## src/rtl/bram_port_arbiter_if.sv

```systemverilog
// Bundle of requester-side and BRAM-side signals owned by the frame-buffer port arbiter.
// slave = arbiter view, master = requesters plus BRAM primitive view.
interface bram_port_arbiter_if #(
    parameter int unsigned ADDR_W = 14
);
    logic              WR_REQ;
    logic [ADDR_W-1:0] WR_ADDR;
    logic [7:0]        WR_DATA;
    logic              WR_READY;
    logic              RD_REQ;
    logic [ADDR_W-1:0] RD_ADDR;
    logic              RD_ACK;
    logic [7:0]        RD_DATA;
    logic              RD_VALID;
    logic [ADDR_W-1:0] BRAM_ADDR;
    logic [7:0]        BRAM_DIN;
    logic              BRAM_WE;
    logic [7:0]        BRAM_DOUT;
    logic              OVERFLOW;

    modport slave (
        input  WR_REQ, WR_ADDR, WR_DATA, RD_REQ, RD_ADDR, BRAM_DOUT,
        output WR_READY, RD_ACK, RD_DATA, RD_VALID, BRAM_ADDR, BRAM_DIN, BRAM_WE, OVERFLOW
    );

    modport master (
        output WR_REQ, WR_ADDR, WR_DATA, RD_REQ, RD_ADDR, BRAM_DOUT,
        input  WR_READY, RD_ACK, RD_DATA, RD_VALID, BRAM_ADDR, BRAM_DIN, BRAM_WE, OVERFLOW
    );
endinterface

```

## src/rtl/bram_port_arbiter.sv

```systemverilog
// Single-port frame-buffer BRAM arbiter: posted writes through a small FIFO,
// read priority for scan-out, forced write drain when the FIFO is full.
module bram_port_arbiter #(
    parameter int unsigned WFIFO_DEPTH = 4,
    parameter int unsigned ADDR_W      = 14
) (
    input  logic                 O_CLK,
    input  logic                 RST_N,
    bram_port_arbiter_if.slave   bus
);
    localparam int unsigned PTR_W = (WFIFO_DEPTH > 1) ? $clog2(WFIFO_DEPTH) : 1;
    localparam int unsigned CNT_W = $clog2(WFIFO_DEPTH) + 1;
    localparam logic [CNT_W-1:0] DEPTH_C = CNT_W'(WFIFO_DEPTH);

    logic [ADDR_W-1:0] r_fifo_addr [WFIFO_DEPTH];
    logic [7:0]        r_fifo_data [WFIFO_DEPTH];
    logic [PTR_W-1:0]  r_wr_ptr;
    logic [PTR_W-1:0]  r_rd_ptr;
    logic [CNT_W-1:0]  r_count;
    logic [CNT_W-1:0]  w_count_nxt;
    logic              r_wr_ready;
    logic              r_rd_pend;
    logic              r_rd_valid;
    logic              r_overflow;
    logic [ADDR_W-1:0] r_bram_addr;
    logic [7:0]        r_bram_din;
    logic              r_bram_we;

    logic w_full;
    logic w_empty;
    logic w_push;
    logic w_pop;
    logic w_rd_ack;

    assign w_full  = (r_count == DEPTH_C);
    assign w_empty = (r_count == '0);
    assign w_push  = bus.WR_REQ & r_wr_ready;

    // One BRAM op per cycle: full FIFO beats reads, reads beat ordinary drain.
    always_comb begin
        w_pop    = 1'b0;
        w_rd_ack = 1'b0;
        if (w_full) begin
            w_pop = 1'b1;
        end else if (bus.RD_REQ) begin
            w_rd_ack = 1'b1;
        end else if (!w_empty) begin
            w_pop = 1'b1;
        end
    end

    always_comb begin
        w_count_nxt = r_count;
        case ({w_push, w_pop})
            2'b10:   w_count_nxt = r_count + CNT_W'(1);
            2'b01:   w_count_nxt = r_count - CNT_W'(1);
            default: w_count_nxt = r_count;
        endcase
    end

    // Storage carries no reset; occupancy and pointers define validity.
    always_ff @(posedge O_CLK) begin
        if (w_push) begin
            r_fifo_addr[r_wr_ptr] <= bus.WR_ADDR;
            r_fifo_data[r_wr_ptr] <= bus.WR_DATA;
        end
    end

    always_ff @(posedge O_CLK or negedge RST_N) begin
        if (!RST_N) begin
            r_wr_ptr   <= '0;
            r_rd_ptr   <= '0;
            r_count    <= '0;
            r_wr_ready <= 1'b0;
            r_overflow <= 1'b0;
        end else begin
            if (w_push) r_wr_ptr <= r_wr_ptr + PTR_W'(1);
            if (w_pop)  r_rd_ptr <= r_rd_ptr + PTR_W'(1);
            r_count    <= w_count_nxt;
            r_wr_ready <= (w_count_nxt != DEPTH_C);
            r_overflow <= r_overflow | (bus.WR_REQ & ~r_wr_ready);
        end
    end

    // BRAM control pins; address and data hold while idle.
    always_ff @(posedge O_CLK or negedge RST_N) begin
        if (!RST_N) begin
            r_bram_addr <= '0;
            r_bram_din  <= '0;
            r_bram_we   <= 1'b0;
            r_rd_pend   <= 1'b0;
            r_rd_valid  <= 1'b0;
        end else begin
            r_bram_we  <= w_pop;
            r_rd_pend  <= w_rd_ack;
            r_rd_valid <= r_rd_pend;
            if (w_pop) begin
                r_bram_addr <= r_fifo_addr[r_rd_ptr];
                r_bram_din  <= r_fifo_data[r_rd_ptr];
            end else if (w_rd_ack) begin
                r_bram_addr <= bus.RD_ADDR;
            end
        end
    end

    assign bus.WR_READY  = r_wr_ready;
    assign bus.RD_ACK    = w_rd_ack;
    assign bus.RD_DATA   = bus.BRAM_DOUT;
    assign bus.RD_VALID  = r_rd_valid;
    assign bus.BRAM_ADDR = r_bram_addr;
    assign bus.BRAM_DIN  = r_bram_din;
    assign bus.BRAM_WE   = r_bram_we;
    assign bus.OVERFLOW  = r_overflow;
endmodule

```

## src/flat_wrapper.sv

```systemverilog
// flat-port wrapper written by rule: the top's interface ports become plain ports
module bram_port_arbiter_flat 
#(
    parameter int unsigned WFIFO_DEPTH = 4,
    parameter int unsigned ADDR_W      = 14
)
  (O_CLK, RST_N, bus_WR_REQ, bus_WR_ADDR, bus_WR_DATA, bus_RD_REQ, bus_RD_ADDR, bus_BRAM_DOUT, bus_WR_READY, bus_RD_ACK, bus_RD_DATA, bus_RD_VALID, bus_BRAM_ADDR, bus_BRAM_DIN, bus_BRAM_WE, bus_OVERFLOW);
  bram_port_arbiter_if #(.ADDR_W(ADDR_W)) bus_i ();
  input  logic O_CLK;
  input  logic RST_N;
  input wire logic [$bits(bus_i.WR_REQ)-1:0] bus_WR_REQ;
  input wire logic [$bits(bus_i.WR_ADDR)-1:0] bus_WR_ADDR;
  input wire logic [$bits(bus_i.WR_DATA)-1:0] bus_WR_DATA;
  input wire logic [$bits(bus_i.RD_REQ)-1:0] bus_RD_REQ;
  input wire logic [$bits(bus_i.RD_ADDR)-1:0] bus_RD_ADDR;
  input wire logic [$bits(bus_i.BRAM_DOUT)-1:0] bus_BRAM_DOUT;
  output wire logic [$bits(bus_i.WR_READY)-1:0] bus_WR_READY;
  output wire logic [$bits(bus_i.RD_ACK)-1:0] bus_RD_ACK;
  output wire logic [$bits(bus_i.RD_DATA)-1:0] bus_RD_DATA;
  output wire logic [$bits(bus_i.RD_VALID)-1:0] bus_RD_VALID;
  output wire logic [$bits(bus_i.BRAM_ADDR)-1:0] bus_BRAM_ADDR;
  output wire logic [$bits(bus_i.BRAM_DIN)-1:0] bus_BRAM_DIN;
  output wire logic [$bits(bus_i.BRAM_WE)-1:0] bus_BRAM_WE;
  output wire logic [$bits(bus_i.OVERFLOW)-1:0] bus_OVERFLOW;
  assign bus_i.WR_REQ = bus_WR_REQ;
  assign bus_i.WR_ADDR = bus_WR_ADDR;
  assign bus_i.WR_DATA = bus_WR_DATA;
  assign bus_i.RD_REQ = bus_RD_REQ;
  assign bus_i.RD_ADDR = bus_RD_ADDR;
  assign bus_i.BRAM_DOUT = bus_BRAM_DOUT;
  assign bus_WR_READY = bus_i.WR_READY;
  assign bus_RD_ACK = bus_i.RD_ACK;
  assign bus_RD_DATA = bus_i.RD_DATA;
  assign bus_RD_VALID = bus_i.RD_VALID;
  assign bus_BRAM_ADDR = bus_i.BRAM_ADDR;
  assign bus_BRAM_DIN = bus_i.BRAM_DIN;
  assign bus_BRAM_WE = bus_i.BRAM_WE;
  assign bus_OVERFLOW = bus_i.OVERFLOW;
  bram_port_arbiter #(.WFIFO_DEPTH(WFIFO_DEPTH), .ADDR_W(ADDR_W)) u_core (.O_CLK(O_CLK), .RST_N(RST_N), .bus(bus_i));
endmodule
```

## config.mk

```make
export PLATFORM = asap7
export DESIGN_NAME = bram_port_arbiter_flat
export DESIGN_NICKNAME = d
export VERILOG_FILES = /design/src/rtl/bram_port_arbiter_if.sv /design/src/rtl/bram_port_arbiter.sv /design/src/flat_wrapper.sv
export SDC_FILE = /design/constraint.sdc
export NUM_CORES = 1
export LEC_CHECK = 0
export BUFFER_PORTS_ARGS = -buffer_cell BUFx2_ASAP7_75t_R
export CAP_MARGIN = 10
export CORE_ASPECT_RATIO = 1.2
export CORE_MARGIN = 1
export CORE_UTILIZATION = 58
export CORNER = WC
export CTS_CLUSTER_DIAMETER = 15
export DETAILED_ROUTE_END_ITERATION = 6
export MAX_ROUTING_LAYER = M5
export PLACE_DENSITY = 0.81
export RECOVER_POWER = 50
export SYNTH_ARGS = -nofsm -noshare
export SYNTH_HDL_FRONTEND = slang
export SYNTH_SLANG_ARGS = --single-unit
```

## constraint.sdc

```tcl
# times in ps, capacitances in fF
create_clock -name O_CLK -period 450 [get_ports O_CLK]
set_clock_uncertainty 5 [all_clocks]
set_input_delay 45 -clock O_CLK [delete_from_list [all_inputs] [get_ports O_CLK]]
set_output_delay 45 -clock O_CLK [all_outputs]
set_load 1 [all_outputs]
```

==> results of run 1 <==
==> logic make-up after synthesis <==
logic type	share of synthesized area, %
other cells	0.0540
xor+xnor	1.40
flops	47.6
buf+inv	10.3
compound gates	23.7
simple gates	17.0
==> repair_timing <==
action | CTS | global route
hold buffers | 62 | 0
setup buffers | 0 | 0
endpoints found under the hold margin | 138 | 0
==> state kept, by name, summed over array words and instances (netlist names) <==
name and count:
u_core.bus.BRAM_ADDR 14, u_core.bus.BRAM_WE 1, u_core.r_rd_pend 1, u_core.bus.OVERFLOW 1
u_core.bus.WR_READY 1, u_core.bus.BRAM_DIN 8, u_core.r_fifo_data 32, u_core.bus.RD_VALID 1
u_core.r_rd_ptr 2, u_core.r_fifo_addr 56, u_core.r_count 3, u_core.r_wr_ptr 2
==> worst paths after layout <==
check	from	end	slack, ps
hold reg to reg	u_core.r_rd_pend	u_core.bus.RD_VALID	58
max in group asynchronous	RST_N	u_core.bus.BRAM_ADDR[8]	368
hold / removal	bus_RD_ADDR[13]	u_core.bus.BRAM_ADDR[13]	5
setup reg to reg	u_core.bus.WR_READY	u_core.r_fifo_addr[0][13]	42
min in group asynchronous	RST_N	u_core.bus.WR_READY	12
setup / recovery	u_core.bus.WR_READY	u_core.r_fifo_addr[0][13]	42
==> routing by layer <==
layer	part of all wire [%]	vias to the layer above	global-route usage, %
M5	2.9	0	2.89
M2	38	3012	22.2
M3	49	319	19.4
M7	0	-	-
M1	-	2224	-
M4	10	63	3.04
M6	0	0	-
==> where the power goes <==
group | internal (mW) | switching (mW) | total [mW]
clock network | 0.178 | 0.0974 | 0.275
registers | 0.480 | 0.0848 | 0.565
logic | 0.335 | 0.282 | 0.617
total | 0.992 | 0.464 | 1.46
==> tightest hold or removal path, cell delays in order <==
cell     delay [ps]
BUFx2            19
OA211x2          34
AO221x1          27
==> cell type report <==
| class | count | area, sq um | share of cell area [%] |
|---|---|---|---|
| repair buffers | 145 | 10.8 | 11.2 |
| flip-flops and latches | 122 | 38.5 | 40.2 |
| multi-input cells | 354 | 34.1 | 35.5 |
| clock buffers | 28 | 5.00 | 5.21 |
| inverters | 70 | 3.11 | 3.23 |
| tie cells | 34 | 1.49 | 1.55 |
| clock inverters | 4 | 0.292 | 0.304 |
| well taps | 94 | 2.74 | 2.85 |
==> placed cells by master, fill, tap and decap left out, types with 8 or more instances in the layout <==
cell	Yosys	final
OA211x2	32	32
NOR2x1	66	66
OR2x2	12	12
OR3x1	8	8
BUFx2	28	143
OAI21x1	12	12
AO32x1	14	14
DFFASRHQNx1	34	34
NAND2x1	54	54
DFFHQNx1	88	88
TIEHIx1	1	34
BUFx10	0	18
AO21x1	94	94
INVx1	66	67
OA21x2	35	35
==> impl_metrics.toml, run 1 <==
[logic_synthesis]
synth_cell_types = 32
synthesis.area_sq_um = 81.1
ys.flop_type = "DFFHQNx1"
synthMostInstantiatedCell = "AO21x1"
synth_area_leaders = "DFFHQNx1 32%, DFFASRHQNx1 16%, AO21x1 10%"
yosysTopAreaCell = "DFFHQNx1"
yosys_warnings = 1
async_flop_share_pct = 27.9
syn_inst = 601
synth_area_per_cell_sq_um = 0.135
ys_seq_area_share_pct = 47.6
synth_top_area_share_pct = 31.7
synth_common_cells = "94 x AO21x1, 88 x DFFHQNx1, 66 x INVx1, 66 x NOR2x1, 54 x NAND2x1"
ys_ff_latch = 122

[routing]
route.vias.total = 5618
drtAntennaViolNets = 0
wl_mm = 1.48
drt_iter0_markers = 94
m2_length_um = 559
drc = 0
via_per_inst = 6.60
wl_m4_um = 153
drtPass1Iterations = 3
wl_per_cell_um = 1.73
wl_m3_um = 719

[power_and_ir_drop]
p_per_area_nw_per_um2 = 15200
p_leak_nw = 992
ir_worst_vdd_uv = 6760
power_mw = 1.46

[flow_run]
cap_violations = 0

[timing]
slew_headroom_pct = 25.9
whs_ps = 4.97
setup_viol = 0
maxSlewViolCount = 0
fmax_ghz = 2.45
period_share_pct = 90.6
finalHoldViolCount = 0
rsz0062_at_grt = "no"
finalWorstPathRequiredPeriod_ps = 408
max_slew.worst_pin.slew_ps = 237
timing.final.ws_setup_ps = 42.4
fin_tns_setup_ps = 0

[global_route]
grt_usage_pct = 12.7
grt_pass1_vias = 5353
grt_pass1_wl_mm = 2.46
grt.overflow.total = 0
grt_start_max_net_pins = 45

[cts]
insertion_delay_ps = 123
ctsLongestPathBuffers = 2
tritoncts = "built"
cts-root-buf = "BUFx4"
clkSinkCount = 122
numCtsBuffers = 17
cts.htree.levels = 4
path_clk_slew_ps = 21
cts_resized = 0

[hold_path]
hold_class = "input port to flip-flop"
holdPathStages = 3

[placed_design]
port_buffers = 66
gp_congestion = 0.567
dp_hpwl_um = 975
dp.cells = 757
pre_cts_ws_ps = 55.7
placed_area_sq_um = 86.3

[worst_setup_path]
crit_fanout = 28
end_kind = "flip-flop"
worstSetupPathType = "flip-flop to flip-flop"
worstPathRequired_ps = 557
r2r_cells = 5
cpMaxStageDelayCell = "DFFASRHQNx1"
cp_data_arrival_time_ps = 514
critPathBufInv = 2
path_cells = "INVx1, AND4x1, BUFx3, NOR2x1, AO21x1"
crit_family = "buffers and inverters"
cpPeakStageDelay_ps = 101
crit_cells = 5
critPathLaunchType = "flip-flop"

[floorplanning]
io_pins = 83
fp-row-count = 47
die_y_um = 14.9
die_area_sq_um = 191
core_area_sq_um = 136
initial_core_util_pct = 59.4
fp.dieW_um = 12.8

[final_layout]
final_util_pct = 70.4
fin_cells = 851
syn2layout_area_growth_pct = 18.5
stdcell_area_sq_um = 96.0
drive_above_1_share_pct = 35.8
antenna_cells = 0
nFillCells = 659
finish.net_count = 792

[outcome]
status = "finished clean"
(Power assumes the default switching activity.)
==> run 2, diff against run 1 <==
--- a/config.mk
+++ b/config.mk
@@ -7,9 +7,11 @@
 export LEC_CHECK = 0
 export BUFFER_PORTS_ARGS = -buffer_cell BUFx2_ASAP7_75t_R
 export CAP_MARGIN = 10
+export CELL_PAD_IN_SITES_DETAIL_PLACEMENT = 0
+export CELL_PAD_IN_SITES_GLOBAL_PLACEMENT = 1
 export CORE_ASPECT_RATIO = 1.2
 export CORE_MARGIN = 1
-export CORE_UTILIZATION = 58
+export CORE_UTILIZATION = 46
 export CORNER = WC
 export CTS_CLUSTER_DIAMETER = 15
 export DETAILED_ROUTE_END_ITERATION = 6
==> run 2 against run 1 <==
Effect of this change:
- critical path depth unchanged
- sequential share of layout area down 0.26 points
- non-clock buffer count up 4
- sequential power about the same
- critical endpoint is now u_core.r_fifo_addr[1][7]
- largest cell class unchanged
- largest power group unchanged
==> impl_metrics.toml, run 2 (synthesis results as in run 1) <==
[timing]
period_share_pct = 91.0
fin_tns_setup_ps = 0
maxSlewViolCount = 0
rsz0062_at_grt = "no"
finalWorstPathRequiredPeriod_ps = 410
fmax_ghz = 2.44
whs_ps = 6.69
setup_viol = 0
finalHoldViolCount = 0
slew_headroom_pct = 30.9
max_slew.worst_pin.slew_ps = 221

[worst_setup_path]
rrSetupSlack_ps = 40
cpMaxStageDelayCell = "DFFASRHQNx1"
cp_data_arrival_time_ps = 517
critPathLaunchType = "flip-flop"
worstSetupPathType = "flip-flop to flip-flop"
worstPathRequired_ps = 558
end_kind = "flip-flop"
critPathBufInv = 2
path_cells = "INVx1, AND4x1, BUFx5, NOR2x1, AO21x1"
crit_fanout = 44
crit_family = "buffers and inverters"
cpPeakStageDelay_ps = 100

[final_layout]
largest_reg_flops = 56
nFillCells = 922
finish.net_count = 796
antenna_cells = 0
final_cell_mix = "145 x BUFx2, 94 x AO21x1, 88 x DFFHQNx1"
fin_cells = 867
multi_input_area_sq_um = 34.1
seq_area_sq_um = 38.5
top_register = "u_core.r_fifo_addr"
syn2layout_area_growth_pct = 19.2
drive_above_1_share_pct = 36.1
layout_commonest_cell = "BUFx2"

[flow_run]
cap_violations = 0

[placed_design]
gp_congestion = 0.571
dp.cells = 765
dp_hpwl_um = 955
port_buffers = 66

[outcome]
status = "finished clean"

[floorplanning]
io_pins = 83
core_area_sq_um = 172
initial_core_util_pct = 47.0
die_y_um = 16.5
fp.dieW_um = 14.1
fp-row-count = 53
die_area_sq_um = 233

[global_route]
grt_usage_pct = 10.5
grt.overflow.total = 0
grt_pass1_wl_mm = 2.43
grt_start_max_net_pins = 53
grt_pass1_vias = 5225

[routing]
wl_mm = 1.48
wl_per_cell_um = 1.71
route.vias.total = 5420
drtPass1Iterations = 4
drt_iter0_markers = 75
via_per_inst = 6.25
drc = 0
drtAntennaViolNets = 0

[hold_path]
hold_class = "input port to flip-flop"

[cts]
tritoncts = "built"
cts.htree.levels = 4
insertion_delay_ps = 121
ctsLongestPathBuffers = 2
cts-root-buf = "BUFx4"
clkSinkCount = 122
numCtsBuffers = 17
cts_setup_buffers = 0
path_clk_slew_ps = 21

[power_and_ir_drop]
power_mw = 1.45
p_per_area_nw_per_um2 = 15000
p_leak_nw = 995
ir_worst_vdd_uv = 3780
-- run 2: changes by cell type in the layout (fill, tap and decap cells not counted), sizes merged --
cell	delta
BUF	+4
-- run 2: timing repair --
item,in CTS,in global routing
gates resized for setup,0,0
hold endpoints to repair,137,5
hold buffers,65,5
-- run 2: final cells by class --
cell class	instances	area share, %
sequential	122	39.9
clock buffer	28	5.10
timing repair buffer	149	11.5
tie	34	1.54
tap	106	3.20
multi-input combinational	354	35.3
inverter	70	3.21
clock inverter	4	0.302
-- run 2: report_power, final --
group | switching [mW] | internal [mW]
combinational | 0.282 | 0.334
clock | 0.0979 | 0.174
sequential | 0.0817 | 0.480
total | 0.461 | 0.988
-- run 2: through the flow --
| step | util, % | cell area (sq um) | worst slack (ps) |
|---|---|---|---|
| after CTS | 55.9 | 96.4 | 53.9 |
| after detailed placement | 50.1 | 86.4 | 67.1 |
| final | 56.1 | 96.6 | 40.4 |
| after global placement | 50.1 | 86.4 | 72.8 |
| after global routing | 56.1 | 96.6 | 29.0 |
| after floorplan | - | 82.5 | 106 |
-- run 2: path summary, 6_finish.rpt --
| path | from | to | cells after the start |
|---|---|---|---|
| max in group asynchronous | RST_N | u_core.bus.BRAM_ADDR[5] | 5 |
| worst min register to register | u_core.r_rd_pend | u_core.bus.RD_VALID | 1 |
| min in group asynchronous | RST_N | u_core.bus.WR_READY | 5 |
| worst max register to register | u_core.bus.WR_READY | u_core.r_fifo_addr[1][7] | 5 |
| worst max-delay path | u_core.bus.WR_READY | u_core.r_fifo_addr[1][7] | 5 |
| worst min-delay path | bus_RD_ADDR[9] | u_core.bus.BRAM_ADDR[9] | 4 |
-- run 2: worst register-to-register path, stage delays in order, from the launching register on --
cell and delay, ps:
DFFASRHQNx1 100, INVx1 62, AND4x1 62, BUFx5 79, NOR2x1 56, AO21x1 39
-- run 2: per-layer routing --
layer	up-vias	routed length, um	track usage (%)
M7	-	0	-
M6	0	0	-
M5	0	46	2.79
M4	70	100	2.44
M3	209	729	16.1
M2	2909	603	18.0
M1	2232	-	-
==> run 3, diff against run 2 <==
==> constraint.sdc (replaced) <==
# times in ps, capacitances in fF
create_clock -name O_CLK -period 390 [get_ports O_CLK]
set_clock_uncertainty 5 [all_clocks]
set_input_delay 39 -clock O_CLK [delete_from_list [all_inputs] [get_ports O_CLK]]
set_output_delay 39 -clock O_CLK [all_outputs]
set_load 1 [all_outputs]
==> run 3 against run 2 <==
Effect of this change:
- setup slack lost 33 ps
- clock-buffer cell count fell by 5
- combinational power up 19%
- the run now ends with hold timing unresolved
- sequential cell count unchanged
- routed wire length up 0.81%
- total power up 20%
- largest power group unchanged
- maximum frequency grew 6.9%
- critical path depth increased by 1
- worst hold slack worse by 7.0 ps
- critical endpoint is now u_core.r_fifo_addr[2][12]
- via count grew 2.9%
==> impl_metrics.toml, run 3 (synthesis results as in run 1) <==
[floorplanning]
fp-row-count = 53
initial_core_util_pct = 47.0
core_area_sq_um = 172
die_y_um = 16.5
fp.dieW_um = 14.1
die_area_sq_um = 233
io_pins = 83

[routing]
via_per_inst = 6.26
wl_mm = 1.49
m2_length_um = 603
drtAntennaViolNets = 0
highest_layer = "M5"
wl_m3_um = 729
drc = 0
wl_m4_um = 116
route.vias.total = 5576
wl_per_cell_um = 1.67
drt_iter0_markers = 111
drtPass1Iterations = 5

[timing]
maxSlewViolCount = 0
finalHoldViolCount = 1
period_share_pct = 98.2
setup_viol = 0
max_slew.worst_pin.slew_ps = 236
whs_ps = -0.290
finalWorstPathRequiredPeriod_ps = 383
timing.final.ws_setup_ps = 6.94
fmax_ghz = 2.61
slew_headroom_pct = 26.3
rsz0062_at_grt = "yes"

[cts]
clkSinkCount = 122
ctsLongestPathBuffers = 2
numCtsBuffers = 17
path_clk_slew_ps = 23
tritoncts = "built"
insertion_delay_ps = 124
cts-root-buf = "BUFx4"
cts.htree.levels = 4

[final_layout]
syn2layout_area_growth_pct = 22.7
finish.net_count = 820
antenna_cells = 0
drive_above_1_share_pct = 38.2
top_register = "u_core.r_fifo_addr"
final_util_pct = 57.7
final_cell_mix = "162 x BUFx2, 94 x AO21x1, 88 x DFFHQNx1"
largest_reg_flops = 56
layout_commonest_cell = "BUFx2"

[worst_setup_path]
crit_fanout = 30
worstSetupPathType = "flip-flop to flip-flop"
r2r_cells = 6
reg2reg_to = "u_core.r_fifo_addr[2][12]"
r2r_start = "u_core.bus.WR_READY"
path_cells = "INVx3, AND4x1, BUFx8, NOR2x1, AO21x1, BUFx2"
cp_data_arrival_time_ps = 492
cpMaxStageDelayCell = "DFFASRHQNx1"
critPathLaunchType = "flip-flop"
cpPeakStageDelay_ps = 111
end_kind = "flip-flop"
worstPathRequired_ps = 499
rrSetupSlack_ps = 7

[power_and_ir_drop]
ir_worst_vdd_uv = 4580
power_mw = 1.74
p_per_area_nw_per_um2 = 17500
p_leak_nw = 1050

[placed_design]
gp_congestion = 0.566
pre_cts_ws_ps = 6.36
port_buffers = 66
dp_hpwl_um = 986

[flow_run]
cap_violations = 0

[hold_path]
hold_class = "input port to async pin"

[global_route]
grt_pass1_wl_mm = 2.46
grt_pass1_vias = 5352
grt_start_max_net_pins = 53
grt_usage_pct = 10.5
grt.overflow.total = 0

[outcome]
violations = "hold timing"
status = "finished, violations left"
## run 3: cell count changes in the layout (fill, tap and decap cells not counted), moves of 3 or more
cell	previous run	this run
BUFx2	145	162
BUFx4f	6	2
BUFx6f	1	4
INVx6	0	3
## run 3: cell type report
type | instances | area [sq um]
clock buffer | 23 | 5.12
clock inverter | 9 | 0.846
fill | 889 | 72.9
inverter | 70 | 3.12
multi-input combinational | 354 | 34.1
sequential | 122 | 38.5
tap | 106 | 3.09
tie | 34 | 1.49
timing repair buffer | 173 | 13.1
## run 3: how the worst max path moves through the flow
stage | from | to | slack [ps]
floorplan | u_core.bus.WR_READY | u_core.r_fifo_addr[0][12] | 46
global placement | u_core.r_count[1] | u_core.bus.BRAM_ADDR[7] | 14
detailed placement | u_core.r_count[0] | u_core.bus.BRAM_ADDR[2] | 6
CTS | u_core.r_count[1] | u_core.bus.BRAM_ADDR[2] | 0.9
global route | u_core.r_count[1] | bus_RD_ACK | -3
finish | u_core.bus.WR_READY | u_core.r_fifo_addr[2][12] | 7
## run 3: what timing repair did
item,4_1_cts,5_1_grt
hold buffers,75,6
setup endpoints to repair,1,15
hold endpoints to repair,141,11
setup buffers,3,4
pin swaps,1,2
gates resized for setup,0,4
## run 3: layer usage
metal  track usage [%]  vias to the layer above
M1                   -                     2279
M2                18.3                     2948
M3                16.2                      285
M4                2.42                       64
M5                2.49                        0
M6                   -                        0
M7                   -                        -
## run 3: stage by stage
stage | TNS, ps | std cells | hold slack [ps] | cell area, sq um
3_5_place_dp | 0 | 771 | 67.1 | 87.0
5_1_grt | -2.84 | 891 | 0.0113 | 99.4
2_1_floorplan | 0 | 634 | 5.75 | 82.5
4_1_cts | 0 | 881 | 0.647 | 98.7
6_report | 0 | 891 | -0.290 | 99.4
3_3_place_gp | 0 | 771 | 64.4 | 87.0
## run 3: power breakdown
part / total (mW) / internal, mW / leakage [nW] / switching [mW]
combinational: 0.732 / 0.401 / 572 / 0.331
clock: 0.355 / 0.227 / 121 / 0.127
sequential: 0.649 / 0.554 / 356 / 0.0955
## run 3: critical path, delay by kind of cell (launching register included)
family	cells	cell delay, ps
buffers and inverters	3	127
flip-flops	1	111
AND/OR/NAND/NOR	2	85
AO/OA/AOI/OAI	1	35
